==> src/rtl/seg7_scan_decoder.sv <==
// Receiver for a 4-digit multiplexed 7-segment bus: debounces and captures each digit, then converts the frame to BCD and binary.
// Latency: valid pulses 5 clocks after the edge that captures the last missing digit; the conversion itself takes 4 iterations.
// Backpressure: none; capture continues while converting, and a frame that fills during a conversion starts once the FSM is idle.
//
// Ports:
//   clk, rst_n     single rising-edge clock, asynchronous active-low reset
//   seg_n[6:0]     active-low segments, bit0 = a .. bit6 = g
//   an_n[3:0]      active-low anodes, an_n[3] = most-significant digit
//   bcd[15:0]      last converted frame {d3,d2,d1,d0}
//   value[13:0]    binary value of the last frame (0 when err)
//   valid          one-cycle pulse when bcd/value/err update
//   err            last frame held an undecodable pattern
//   busy           conversion in progress
module seg7_scan_decoder #(
    parameter int unsigned STABLE_CYCLES = 4
) (
    input  logic        clk,
    input  logic        rst_n,
    input  logic [6:0]  seg_n,
    input  logic [3:0]  an_n,
    output logic [15:0] bcd,
    output logic [13:0] value,
    output logic        valid,
    output logic        err,
    output logic        busy
);

    localparam logic [3:0] STABLE = 4'(STABLE_CYCLES);

    typedef enum logic {IDLE, CONV} state_t;

    state_t            state;
    state_t            state_nxt;

    logic [3:0]        prev_an;
    logic [6:0]        prev_seg;
    logic [3:0]        cnt;
    logic [3:0]        cnt_nxt;
    logic [3:0]        mask;
    logic [3:0]        mask_nxt;
    logic [3:0][3:0]   slot_dig;
    logic [3:0]        slot_bad;
    logic [3:0][3:0]   snap_dig;
    logic [3:0]        snap_bad;
    logic [13:0]       acc;
    logic [13:0]       acc_nxt;
    logic [1:0]        idx;

    logic              elig;
    logic              prev_elig;
    logic              new_dwell;
    logic              capture;
    logic [1:0]        slot;
    logic [3:0]        dec_dig;
    logic              dec_bad;
    logic              start;
    logic              finish;

    function automatic logic one_low(input logic [3:0] a);
        return (a == 4'b1110) || (a == 4'b1101) || (a == 4'b1011) || (a == 4'b0111);
    endfunction

    // Segment pattern to digit; anything unrecognised becomes Fh and is flagged.
    always_comb begin
        dec_bad = 1'b0;
        case (seg_n)
            7'h40:   dec_dig = 4'd0;
            7'h79:   dec_dig = 4'd1;
            7'h24:   dec_dig = 4'd2;
            7'h30:   dec_dig = 4'd3;
            7'h19:   dec_dig = 4'd4;
            7'h12:   dec_dig = 4'd5;
            7'h02:   dec_dig = 4'd6;
            7'h78:   dec_dig = 4'd7;
            7'h00:   dec_dig = 4'd8;
            7'h10:   dec_dig = 4'd9;
            default: begin
                dec_dig = 4'hF;
                dec_bad = 1'b1;
            end
        endcase
    end

    always_comb begin
        case (an_n)
            4'b0111: slot = 2'd3;
            4'b1011: slot = 2'd2;
            4'b1101: slot = 2'd1;
            default: slot = 2'd0;
        endcase
    end

    // Stability tracking. The previous sample resets to all-zero anodes,
    // which is ineligible, so the first eligible sample starts a new dwell.
    always_comb begin
        elig      = one_low(an_n);
        prev_elig = one_low(prev_an);
        new_dwell = !(prev_elig && (an_n == prev_an) && (seg_n == prev_seg));
        if (!elig)
            cnt_nxt = 4'd0;
        else if (new_dwell)
            cnt_nxt = 4'd1;
        else if (cnt == STABLE)
            cnt_nxt = cnt;
        else
            cnt_nxt = cnt + 4'd1;
        // Capture only on the transition into STABLE; a saturated dwell
        // never recaptures (covers STABLE_CYCLES = 1 via new_dwell).
        capture = elig && (cnt_nxt == STABLE) && (new_dwell || (cnt != STABLE));
    end

    always_comb begin
        state_nxt = state;
        start     = 1'b0;
        finish    = 1'b0;
        case (state)
            IDLE: begin
                if (mask == 4'hF) begin
                    start     = 1'b1;
                    state_nxt = CONV;
                end
            end
            CONV: begin
                if (idx == 2'd0) begin
                    finish    = 1'b1;
                    state_nxt = IDLE;
                end
            end
            default: state_nxt = IDLE;
        endcase
    end

    // A capture on the same edge as the frame start survives the clear.
    always_comb begin
        mask_nxt = start ? 4'h0 : mask;
        if (capture)
            mask_nxt[slot] = 1'b1;
        acc_nxt = (acc << 3) + (acc << 1) + {10'd0, snap_dig[idx]};
    end

    always_ff @(posedge clk or negedge rst_n) begin
        if (!rst_n)
            state <= IDLE;
        else
            state <= state_nxt;
    end

    always_ff @(posedge clk or negedge rst_n) begin
        if (!rst_n) begin
            prev_an  <= 4'h0;
            prev_seg <= 7'h0;
            cnt      <= 4'd0;
            mask     <= 4'h0;
            slot_dig <= '0;
            slot_bad <= 4'h0;
            snap_dig <= '0;
            snap_bad <= 4'h0;
            acc      <= 14'd0;
            idx      <= 2'd0;
            bcd      <= 16'h0;
            value    <= 14'd0;
            valid    <= 1'b0;
            err      <= 1'b0;
            busy     <= 1'b0;
        end else begin
            prev_an  <= an_n;
            prev_seg <= seg_n;
            cnt      <= cnt_nxt;
            mask     <= mask_nxt;
            valid    <= finish;
            if (capture) begin
                slot_dig[slot] <= dec_dig;
                slot_bad[slot] <= dec_bad;
            end
            if (start) begin
                snap_dig <= slot_dig;
                snap_bad <= slot_bad;
                acc      <= 14'd0;
                idx      <= 2'd3;
                busy     <= 1'b1;
            end else if (state == CONV) begin
                acc <= acc_nxt;
                idx <= idx - 2'd1;
                if (finish) begin
                    bcd   <= snap_dig;
                    value <= (|snap_bad) ? 14'd0 : acc_nxt;
                    err   <= |snap_bad;
                    busy  <= 1'b0;
                end
            end
        end
    end

endmodule

==> config.mk <==
export PLATFORM = ihp-sg13g2
export DESIGN_NAME = seg7_scan_decoder
export DESIGN_NICKNAME = d
export VERILOG_FILES = /design/src/rtl/seg7_scan_decoder.sv
export SDC_FILE = /design/constraint.sdc
export NUM_CORES = 1
export LEC_CHECK = 0
export BUFFER_PORTS_ARGS = -buffer_cell sg13g2_buf_1
export CAP_MARGIN = 10
export CORE_MARGIN = 25
export CORE_UTILIZATION = 40
export DETAILED_ROUTE_END_ITERATION = 10
export SETUP_SLACK_MARGIN = 0.15
export SLEW_MARGIN = 20
export SYNTH_ARGS = -nofsm -noshare
export SYNTH_HDL_FRONTEND = slang
export SYNTH_SLANG_ARGS = --single-unit
==> constraint.sdc <==
create_clock -name clk -period 3.5 [get_ports clk]
set_clock_uncertainty 0.05 [all_clocks]
set_input_delay 0.175 -clock clk [delete_from_list [all_inputs] [get_ports clk]]
set_output_delay 0.175 -clock clk [all_outputs]
set_load 0.02 [all_outputs]
==> run metrics, run 1 <==
status=complete, but fails checks; violated checks=max-fanout violations; Initial Utilization=41.3%; Routed WL per cell=27.5 um; GRT busiest layer=Metal2; HP Start=an_n[0]; Metal3 global-route usage=8.65%; FF-to-FF setup slack=0.78 ns; Die X=214 um; r2r worst-path depth=12; Net Count, Synth=615; Synth top cells by count=108 x dfrbpq_1, 63 x o21ai_1, 59 x nand2_1, 55 x mux2_1; die area=45,600 um^2; Vias/cell=6.63; RSZ-0062 raised after global routing=no; Final Cell Area=11,700 um^2; Critical Path Source=idx[0]; PortBufs=45; share of cells above drive strength 1=3.81%; WP data arrival=2.84 ns; Metal2 Use GR=14.4%; 1st-iter DRT viols=271; drt pass-1 iters=4; Tmin final=2.72 ns; startpoint types=flip-flop; H-tree depth=4; clk slew on worst S/H paths=0.03 ns; maximum vdd drop=5.30 mV; WS Path Type=flip-flop to flip-flop; Post-DP HPWL=14.5 mm; Skew-Pair Late Insertion Delay=0.30 ns; largest fanout on the critical path=7; share of the synthesized area in the top cell type=49.4%; Hold Path Class=primary input to flip-flop; WHS Endpoint=prev_an[0]; Synth Instances=602; largest net degree at the start of global routing=17; Mapped Avg Cell Area=17.8 um^2; CTS tree=built; register area=5290 um^2; die height=214 um; Post-DRT Antenna Nets=0; synthesis-to-layout area growth=9.50%; Layout fillers=1,504; total number of vias=4,520; Total Wirelength=18.7 mm; initial antenna violation count=0; max-fanout violation count=1; largest cells by area after synthesis=dfrbpq_1 49%, mux2_1 9.3%, o21ai_1 5.3%; top-count cell post-synth=dfrbpq_1; Final setup violation count=0; fin crit share=77.8%; Cell Area, Synth=10,700 um^2; launch point of the worst reg-to-reg path=idx[0]; synth warn=1; Seq/Total Area, Yosys=49.4%; Min Hold Slack=0.0258 ns; Pwr Density=235 nW/um^2; DRC=0; P_leak=0.953 uW; CTS Root Cell=buf_8; Overflow after GRT=0; GRT Metal4 Usage=0.0677%; area leader, netlist=dfrbpq_1; FF+latch count, synth=108; Multi-input gate area=4680 um^2; placed instance area=10,800 um^2; Slew @ Worst Pin=0.495 ns; RR Endpoint=acc[11]; Final #Nets=693; Slew Viols, Final=0; worst hold path stage count=1; required time worst endpoint=3.62 ns; Final Hold Vio Count=0; RePlAce Congestion=0.493; diode count=0; TritonCTS Buffers=17; Max Cap Violations=0; GRT Util Overall=5.62%; Core Region=25,900 um^2; clk buf depth=2; Cell variety after synth=32; clk sinks=108; Well Taps=0; FP Rows=42; setup TNS after final layout=0 ns; IO Pins=46; Slew headroom=80.2%; Synth Flop Type=dfrbpq_1; first-pass GRT wire length=30.0 mm; CP endpoint kind=flip-flop; Max Clock Freq=367 MHz; number of global-route vias before repair=4,629; Setup Fix Bufs, Post-CTS=0
-- area by class of cell --
class                      instances  share of cell area, %
sequential                       108                   45.1
multi-input combinational        422                   39.9
timing repair buffer             107                   7.24
clock buffer                      17                   6.39
inverter                          24                   1.21
clock inverter                     4                  0.186
-- cell families (layout without fill, tap and decap cells) --
family          Yosys count  count (layout)  share of synthesized area (%)
buf+inv                  72             152                           6.94
xor+xnor                 42              42                           5.69
simple gates            201             201                           15.9
flops                   108             108                           49.4
compound gates          120             120                           11.4
mux                      59              59                           10.7
-- state kept, by name, summed over array words and instances (netlist names), 2 cells and up --
register  cells
value        14
mask          4
bcd          16
acc          13
cnt           4
prev_an       4
snap_dig     16
slot_bad      4
slot_dig     16
idx           2
prev_seg      7
snap_bad      4
-- metal layers --
metal | share of wire (%) | wire length [um] | up-vias
Metal1 | - | - | 2331
Metal2 | 55 | 10300 | 2078
Metal3 | 43 | 8000 | 111
Metal4 | 2.6 | 489 | 0
Metal5 | 0 | 0 | -
-- critical path: stages (launching register included) --
cell and delay, ns:
dfrbpq_1 0.34, mux4_1 0.38, o21ai_1 0.26, a21o_1 0.17
nand3_1 0.12, a221oi_1 0.18, nand3_1 0.24, a221oi_1 0.30
a21oi_1 0.13, nor2_1 0.07, a221oi_1 0.11, xnor2_1 0.14
o21ai_1 0.10
-- placed cells by master (no fill, tap or decap), drive strengths merged, types with 12 or more instances in the layout --
master,instances
nand3,30
buf,116
nor2,33
dfrbpq,108
a21oi,25
xnor2,33
mux2,55
nand2,61
a221oi,13
o21ai,63
inv,28
nor3,19
nand2b,12
-- report_power, final --
part / internal, uW / switching (uW)
Combinational: 18.6 / 34.4
Sequential: 1670 / 2.61
Clock: 688 / 346
Total: 2380 / 383
-- timing repair --
action | in CTS | in global routing
hold buffers | 8 | 0
hold endpoints to repair | 8 | 0
resized for setup | 0 | 0
-- stage by stage --
step | total power (uW) | setup slack (ns) | std cells | util (%)
2_1_floorplan | 1710 | 1.30 | 602 | -
3_3_place_gp | 1730 | 1.02 | 653 | 41.8
3_5_place_dp | 1740 | 0.855 | 653 | 41.8
4_1_cts | 2780 | 0.833 | 682 | 45.3
5_1_grt | 2830 | 0.577 | 682 | 45.3
6_report | 2760 | 0.776 | 682 | 45.3
-- worst max path at each step --
stage	to	slack, ns	cells after the start
floorplan	value[13]	1.30	14
global placement	value[11]	1.02	12
detailed placement	acc[11]	0.86	12
CTS	acc[11]	0.83	12
global route	value[13]	0.58	12
finish	acc[11]	0.78	12
Note: power is estimated with default switching activity, not from simulation.
==> run 2, diff against run 1 <==
Clock period 3.5 ns to 2.7 ns, I/O delays scaled along.
==> run metrics, run 2 (synthesized netlist as in run 1, its figures left out) <==
setup TNS after final layout=0 ns (unchanged); clk slew on worst S/H paths=0.03 ns (about the same); initial antenna violation count=0 (unchanged); Total Wirelength=18.9 mm (was 18.7 mm); synthesis-to-layout area growth=10.8% (was 9.50%); violated checks=max-fanout violations (unchanged); CP Capture Point=value[11] (was acc[11]); TritonCTS Buffers=17 (unchanged); 1st-iter DRT viols=222 (was 271); Pwr Density=302 nW/um^2 (was 235 nW/um^2); Overflow after GRT=0 (unchanged); Slew Viols, Final=0 (unchanged); startpoint types=flip-flop (unchanged); Hold Path Class=primary input to flip-flop (unchanged); die area=45,600 um^2 (unchanged); Worst Path Buf+Inv=4 (was 0); Metal3 Wirelength=8.00 mm (about the same); placed instance area=10,900 um^2 (was 10,800 um^2); Tmin final=2.39 ns (was 2.72 ns); status=complete, but fails checks (unchanged); Metal4 wire len=491 um (was 489 um); largest net degree at the start of global routing=17 (unchanged); DRC=0 (unchanged); max-fanout violation count=1 (unchanged); Final setup violation count=0 (unchanged); largest fanout on the critical path=4 (was 7); total number of vias=4,520 (unchanged); WP data arrival=2.52 ns (was 2.84 ns); Critical Path Source=idx[0] (unchanged); CP delay by family, top=compound AO/OA/AOI/OAI gates (unchanged); maximum vdd drop=8.53 mV (was 5.30 mV); Max Clock Freq=418 MHz (was 367 MHz); required time worst endpoint=2.83 ns (was 3.62 ns); FP Rows=42 (unchanged); GRT Util Overall=5.63% (was 5.62%); IO Pins=46 (unchanged); Post-DRT Antenna Nets=0 (unchanged); first-pass GRT wire length=30.2 mm (was 30.0 mm); WL Metal2=10.4 mm (was 10.3 mm); Die X=214 um (unchanged); RR Endpoint=value[11] (was acc[11]); CP Cell Sequence=mux4_1, xnor2_1, nand4_1, buf_1, buf_1, buf_1, buf_1, a21oi_1, o21ai_1, nand2_2, a221oi_1, nor2_1, nor2_1, a221oi_1, xnor2_1, o21ai_1 (was mux4_1, o21ai_1, a21o_1, nand3_1, a221oi_1, nand3_1, a221oi_1, a21oi_1, nor2_1, a221oi_1, xnor2_1, o21ai_1); critical-path cell with the highest stage delay=mux4_1 (unchanged); Initial Utilization=41.3% (unchanged); largest stage delay on the critical path=0.28 ns (was 0.38 ns); P_leak=0.949 uW (was 0.953 uW); fin crit share=88.6% (was 77.8%); clk buf depth=2 (unchanged); RePlAce Congestion=0.492 (was 0.493); Final #Nets=710 (was 693); Post-DP HPWL=14.4 mm (was 14.5 mm); CP endpoint kind=flip-flop (unchanged); commonest non-fill, non-tap cells in the layout=113 x buf_1, 107 x dfrbpq_1, 63 x o21ai_1 (was 108 x dfrbpq_1, 99 x buf_1, 63 x o21ai_1); share of cells above drive strength 1=4.15% (was 3.81%); PortBufs=45 (unchanged); number of global-route vias before repair=4,609 (was 4,629); Core Region=25,900 um^2 (unchanged); Slew headroom=78.0% (was 80.2%); Skew-Pair Late Insertion Delay=0.30 ns (about the same); r2r worst-path depth=16 (was 12); Largest regs=bcd (16), slot_dig (16), snap_dig (16) (unchanged); Slew @ Worst Pin=0.552 ns (was 0.495 ns); FF-to-FF setup slack=0.31 ns (was 0.78 ns); Vias/cell=6.47 (was 6.63); Worst path depth=16 (was 12); die height=214 um (unchanged); Final Cell Area=11,900 um^2 (was 11,700 um^2); diode count=0 (unchanged); Well Taps=0 (unchanged); CTS Root Cell=buf_8 (unchanged); most common library cell in the layout ignoring fill and taps=buf_1 (was dfrbpq_1); drt pass-1 iters=4 (unchanged); H-tree depth=4 (unchanged); launch point of the worst reg-to-reg path=idx[0] (unchanged); Final Hold Vio Count=0 (unchanged); clk sinks=108 (unchanged); WS Path Type=flip-flop to flip-flop (unchanged); Max Cap Violations=0 (unchanged); RSZ-0062 raised after global routing=no (unchanged); CTS tree=built (unchanged); Routed WL per cell=27.0 um (was 27.5 um); cell mode on critical path=buf_1 (was a221oi_1)
run 2: cell types whose count changed in the layout (fill, tap and decap cells not counted), sizes merged:
cell / change
buf: +16
dlygate4sd3: +1
run 2: report_power, final:
part           internal [uW]  total [uW]  switching (uW)
logic                   25.3        70.3            44.9
registers               2170        2170            3.45
clock network            891        1340             448
total                   3080        3580             496
run 2: area by class of cell:
| cell class | instances | area [um^2] |
|---|---|---|
| fill | 1470 | 14000 |
| sequential | 108 | 5290 |
| multi-input combinational | 422 | 4680 |
| timing repair buffer | 124 | 985 |
| clock buffer | 17 | 749 |
| inverter | 24 | 142 |
| clock inverter | 4 | 21.8 |
run 2: layer usage:
metal | vias to the layer above | global-route usage [%] | part of all wire (%)
Metal1 | 2369 | - | -
Metal2 | 2042 | 14.4 | 55
Metal3 | 109 | 8.74 | 42
Metal4 | 0 | 0.0193 | 2.6
Metal5 | - | 0 | 0
run 2: metrics by stage:
| step | hold WS [ns] | setup slack, ns | cells | total power (uW) | utilization (%) |
|---|---|---|---|---|---|
| 2_1_floorplan | 0.117 | 0.495 | 602 | 2220 | - |
| 3_3_place_gp | 0.220 | 0.308 | 657 | 2250 | 41.9 |
| 3_5_place_dp | 0.224 | 0.220 | 657 | 2250 | 41.9 |
| 4_1_cts | 0.0320 | 0.186 | 687 | 3600 | 45.5 |
| 5_1_grt | 0.0481 | 0.132 | 699 | 3670 | 45.8 |
| 6_report | 0.0468 | 0.308 | 699 | 3580 | 45.8 |
run 2: how the worst min path moves through the flow:
stage	startpoint	end	slack (ns)	cells past startpoint
2_1_floorplan	an_n[0]	prev_an[0]	0.12	0
3_3_place_gp	value[2]	value[2]	0.22	2
3_5_place_dp	value[9]	value[9]	0.22	2
4_1_cts	seg_n[5]	prev_seg[5]	0.03	2
5_1_grt	seg_n[5]	prev_seg[5]	0.05	2
6_report	seg_n[5]	prev_seg[5]	0.05	2
run 2: what timing repair did:
action	4_1_cts	5_1_grt
hold buffers	9	0
hold endpoints to repair	9	0
setup buffers	0	12
resized for setup	0	1
endpoints found under the setup margin	0	7
==> run 3, diff against run 2 <==
Settings changed: CTS_BUF_LIST set to sg13g2_buf_4 sg13g2_buf_8.
==> run metrics, run 3 (synthesized netlist as in run 1, its figures left out) <==
Final setup violation count=0 (unchanged); launch point of the worst reg-to-reg path=idx[0] (unchanged); share of cells above drive strength 1=4.34% (was 4.15%); Pwr Density=269 nW/um^2 (was 302 nW/um^2); die height=214 um (unchanged); WS Path Type=flip-flop to flip-flop (unchanged); CP endpoint kind=flip-flop (unchanged); status=complete, but fails checks (unchanged); RSZ-0062 raised after global routing=yes (was no); Max Clock Freq=416 MHz (was 418 MHz); worst hold path stage count=1 (was 2); violated checks=max-fanout violations (unchanged); final worst slack=0.298 ns (was 0.308 ns); final core utilization=44.1% (was 45.8%); clk buf depth=2 (unchanged); Sw Pwr=423 uW (was 496 uW); startpoint types=flip-flop (unchanged); Die X=214 um (unchanged); DRC=0 (unchanged); WHS Endpoint=prev_an[3] (was prev_seg[5]); Worst Path Buf+Inv=0 (was 4); PortBufs=45 (unchanged); largest stage delay on the critical path=0.31 ns (was 0.28 ns); sequential share of power=70.5% (was 60.6%); RePlAce Congestion=0.492 (unchanged); IO Pins=46 (unchanged); required time worst endpoint=2.75 ns (was 2.83 ns); WP data arrival=2.45 ns (was 2.52 ns); diode count=0 (unchanged); 1st-iter DRT viols=224 (was 222); largest net degree at the start of global routing=17 (unchanged); commonest non-fill, non-tap cells in the layout=110 x buf_1, 107 x dfrbpq_1, 63 x o21ai_1 (was 113 x buf_1, 107 x dfrbpq_1, 63 x o21ai_1); GRT Util Overall=5.61% (was 5.63%); switching part of the total=13.8% (was 13.9%); Initial Utilization=41.3% (unchanged); r2r worst-path depth=12 (was 16); Post-DRT Antenna Nets=0 (unchanged); Routed WL per cell=27.1 um (was 27.0 um); most common library cell in the layout ignoring fill and taps=buf_1 (unchanged); Vias/cell=6.56 (was 6.47); Well Taps=0 (unchanged); setup TNS after final layout=0 ns (unchanged); CP Cell Sequence=mux4_1, xnor2_1, nand4_1, and2_1, nor4_1, nand2b_2, nand4_1, o21ai_1, a21o_1, a221oi_1, xnor2_1, o21ai_1 (was mux4_1, xnor2_1, nand4_1, buf_1, buf_1, buf_1, buf_1, a21oi_1, o21ai_1, nand2_2, a221oi_1, nor2_1, nor2_1, a221oi_1, xnor2_1, o21ai_1); Largest regs=bcd (16), slot_dig (16), snap_dig (16) (unchanged); number of global-route vias before repair=4,573 (was 4,609); H-tree depth=4 (unchanged); FP Rows=42 (unchanged); clk sinks=108 (unchanged); FF-to-FF setup slack=0.30 ns (was 0.31 ns); total number of vias=4,530 (was 4,520); RR Endpoint=acc[12] (was value[11]); Slew Viols, Final=0 (unchanged); first-pass GRT wire length=29.9 mm (was 30.2 mm); clk slew on worst S/H paths=0.03 ns (about the same); Int Power=2650 uW (was 3080 uW); Clock Power Share=27.3% (was 37.4%); maximum vdd drop=4.08 mV (was 8.53 mV); logic gate share of total power=2.1% (was 2.0%); CP delay by family, top=simple AND/OR/NAND/NOR gates (was compound AO/OA/AOI/OAI gates); max-fanout violation count=1 (unchanged); Overflow after GRT=0 (unchanged); dpl ws=0.220 ns (unchanged); Slew @ Worst Pin=0.559 ns (was 0.552 ns); Final #Nets=702 (was 710); TritonCTS Buffers=17 (unchanged); Slew headroom=77.7% (was 78.0%); CTS tree=built (unchanged); Post-DP HPWL=14.4 mm (unchanged); initial antenna violation count=0 (unchanged); P_leak=0.964 uW (was 0.949 uW); Core Region=25,900 um^2 (unchanged); drt pass-1 iters=4 (unchanged); Max Cap Violations=0 (unchanged); largest fanout on the critical path=6 (was 4); HP Start=an_n[3] (was seg_n[5]); critical-path cell with the highest stage delay=nand4_1 (was mux4_1); Skew-Pair Late Insertion Delay=0.24 ns (was 0.30 ns); fin crit share=88.9% (was 88.6%); die area=45,600 um^2 (unchanged); synthesis-to-layout area growth=6.62% (was 10.8%); CTS Root Cell=buf_8 (unchanged); Final Hold Vio Count=0 (unchanged); Total Wirelength=18.7 mm (was 18.9 mm); Hold Path Class=primary input to flip-flop (unchanged); Tmin final=2.40 ns (was 2.39 ns)
## run 3: cell count changes in the layout (fill, tap and decap cells not counted), sizes merged
cell,delta
dlygate4sd3,-5
buf,-3
## run 3: timing repair
item	4_1_cts	5_1_grt
setup buffers	0	9
endpoints found under the setup margin	0	7
hold buffers	2	2
gates resized for setup	0	2
hold endpoints to repair	2	2
## run 3: area by class of cell
class	count	area (um^2)
clock inverter	4	21.8
clock buffer	17	401
timing repair buffer	116	882
fill	1510	14500
inverter	24	142
sequential	108	5290
multi-input combinational	422	4680
## run 3: worst register-to-register path: cells and delay by family (launching register included)
family | cells | stage delay, ns
and+or+nand+nor | 5 | 0.92
AOI/OAI and AO/OA | 4 | 0.45
xor gates and xnor gates | 2 | 0.33
muxes | 1 | 0.28
DFF | 1 | 0.23
## run 3: per-stage QoR
step                      power, uW  instances  instance area (um^2)  hold WS [ns]
after floorplan                2220        602                 10700         0.117
after global placement         2250        657                 10900         0.220
after detailed placement       2250        657                 10900         0.224
after CTS                      3090        680                 11300       0.00307
after global routing           3160        691                 11400        0.0133
final                          3070        691                 11400        0.0218
## run 3: metal layers
layer | wire length (um) | vias up | GRT usage, %
Metal3 | 7990 | 104 | 8.74
Metal1 | - | 2364 | -
Metal4 | 506 | 0 | 0
Metal5 | 0 | - | 0
Metal2 | 10200 | 2062 | 14.3
## run 3: how the worst max path moves through the flow
stage	from	end	slack, ns	depth (start not counted)
2_1_floorplan	idx[0]	value[13]	0.50	14
5_1_grt	idx[0]	value[13]	0.13	12
3_5_place_dp	idx[0]	acc[11]	0.22	12
6_report	idx[0]	acc[12]	0.30	12
3_3_place_gp	idx[0]	value[11]	0.31	12
4_1_cts	idx[0]	value[13]	0.21	12
## run 3: power groups by stage
stage | registers [uW] | logic [uW] | clock network, uW
3_5_place_dp | 2190 | 63.4 | 0
6_report | 2170 | 66.0 | 839
4_1_cts | 2170 | 65.2 | 858
5_1_grt | 2160 | 74.9 | 920
2_1_floorplan | 2190 | 26.8 | 0
3_3_place_gp | 2190 | 60.4 | 0
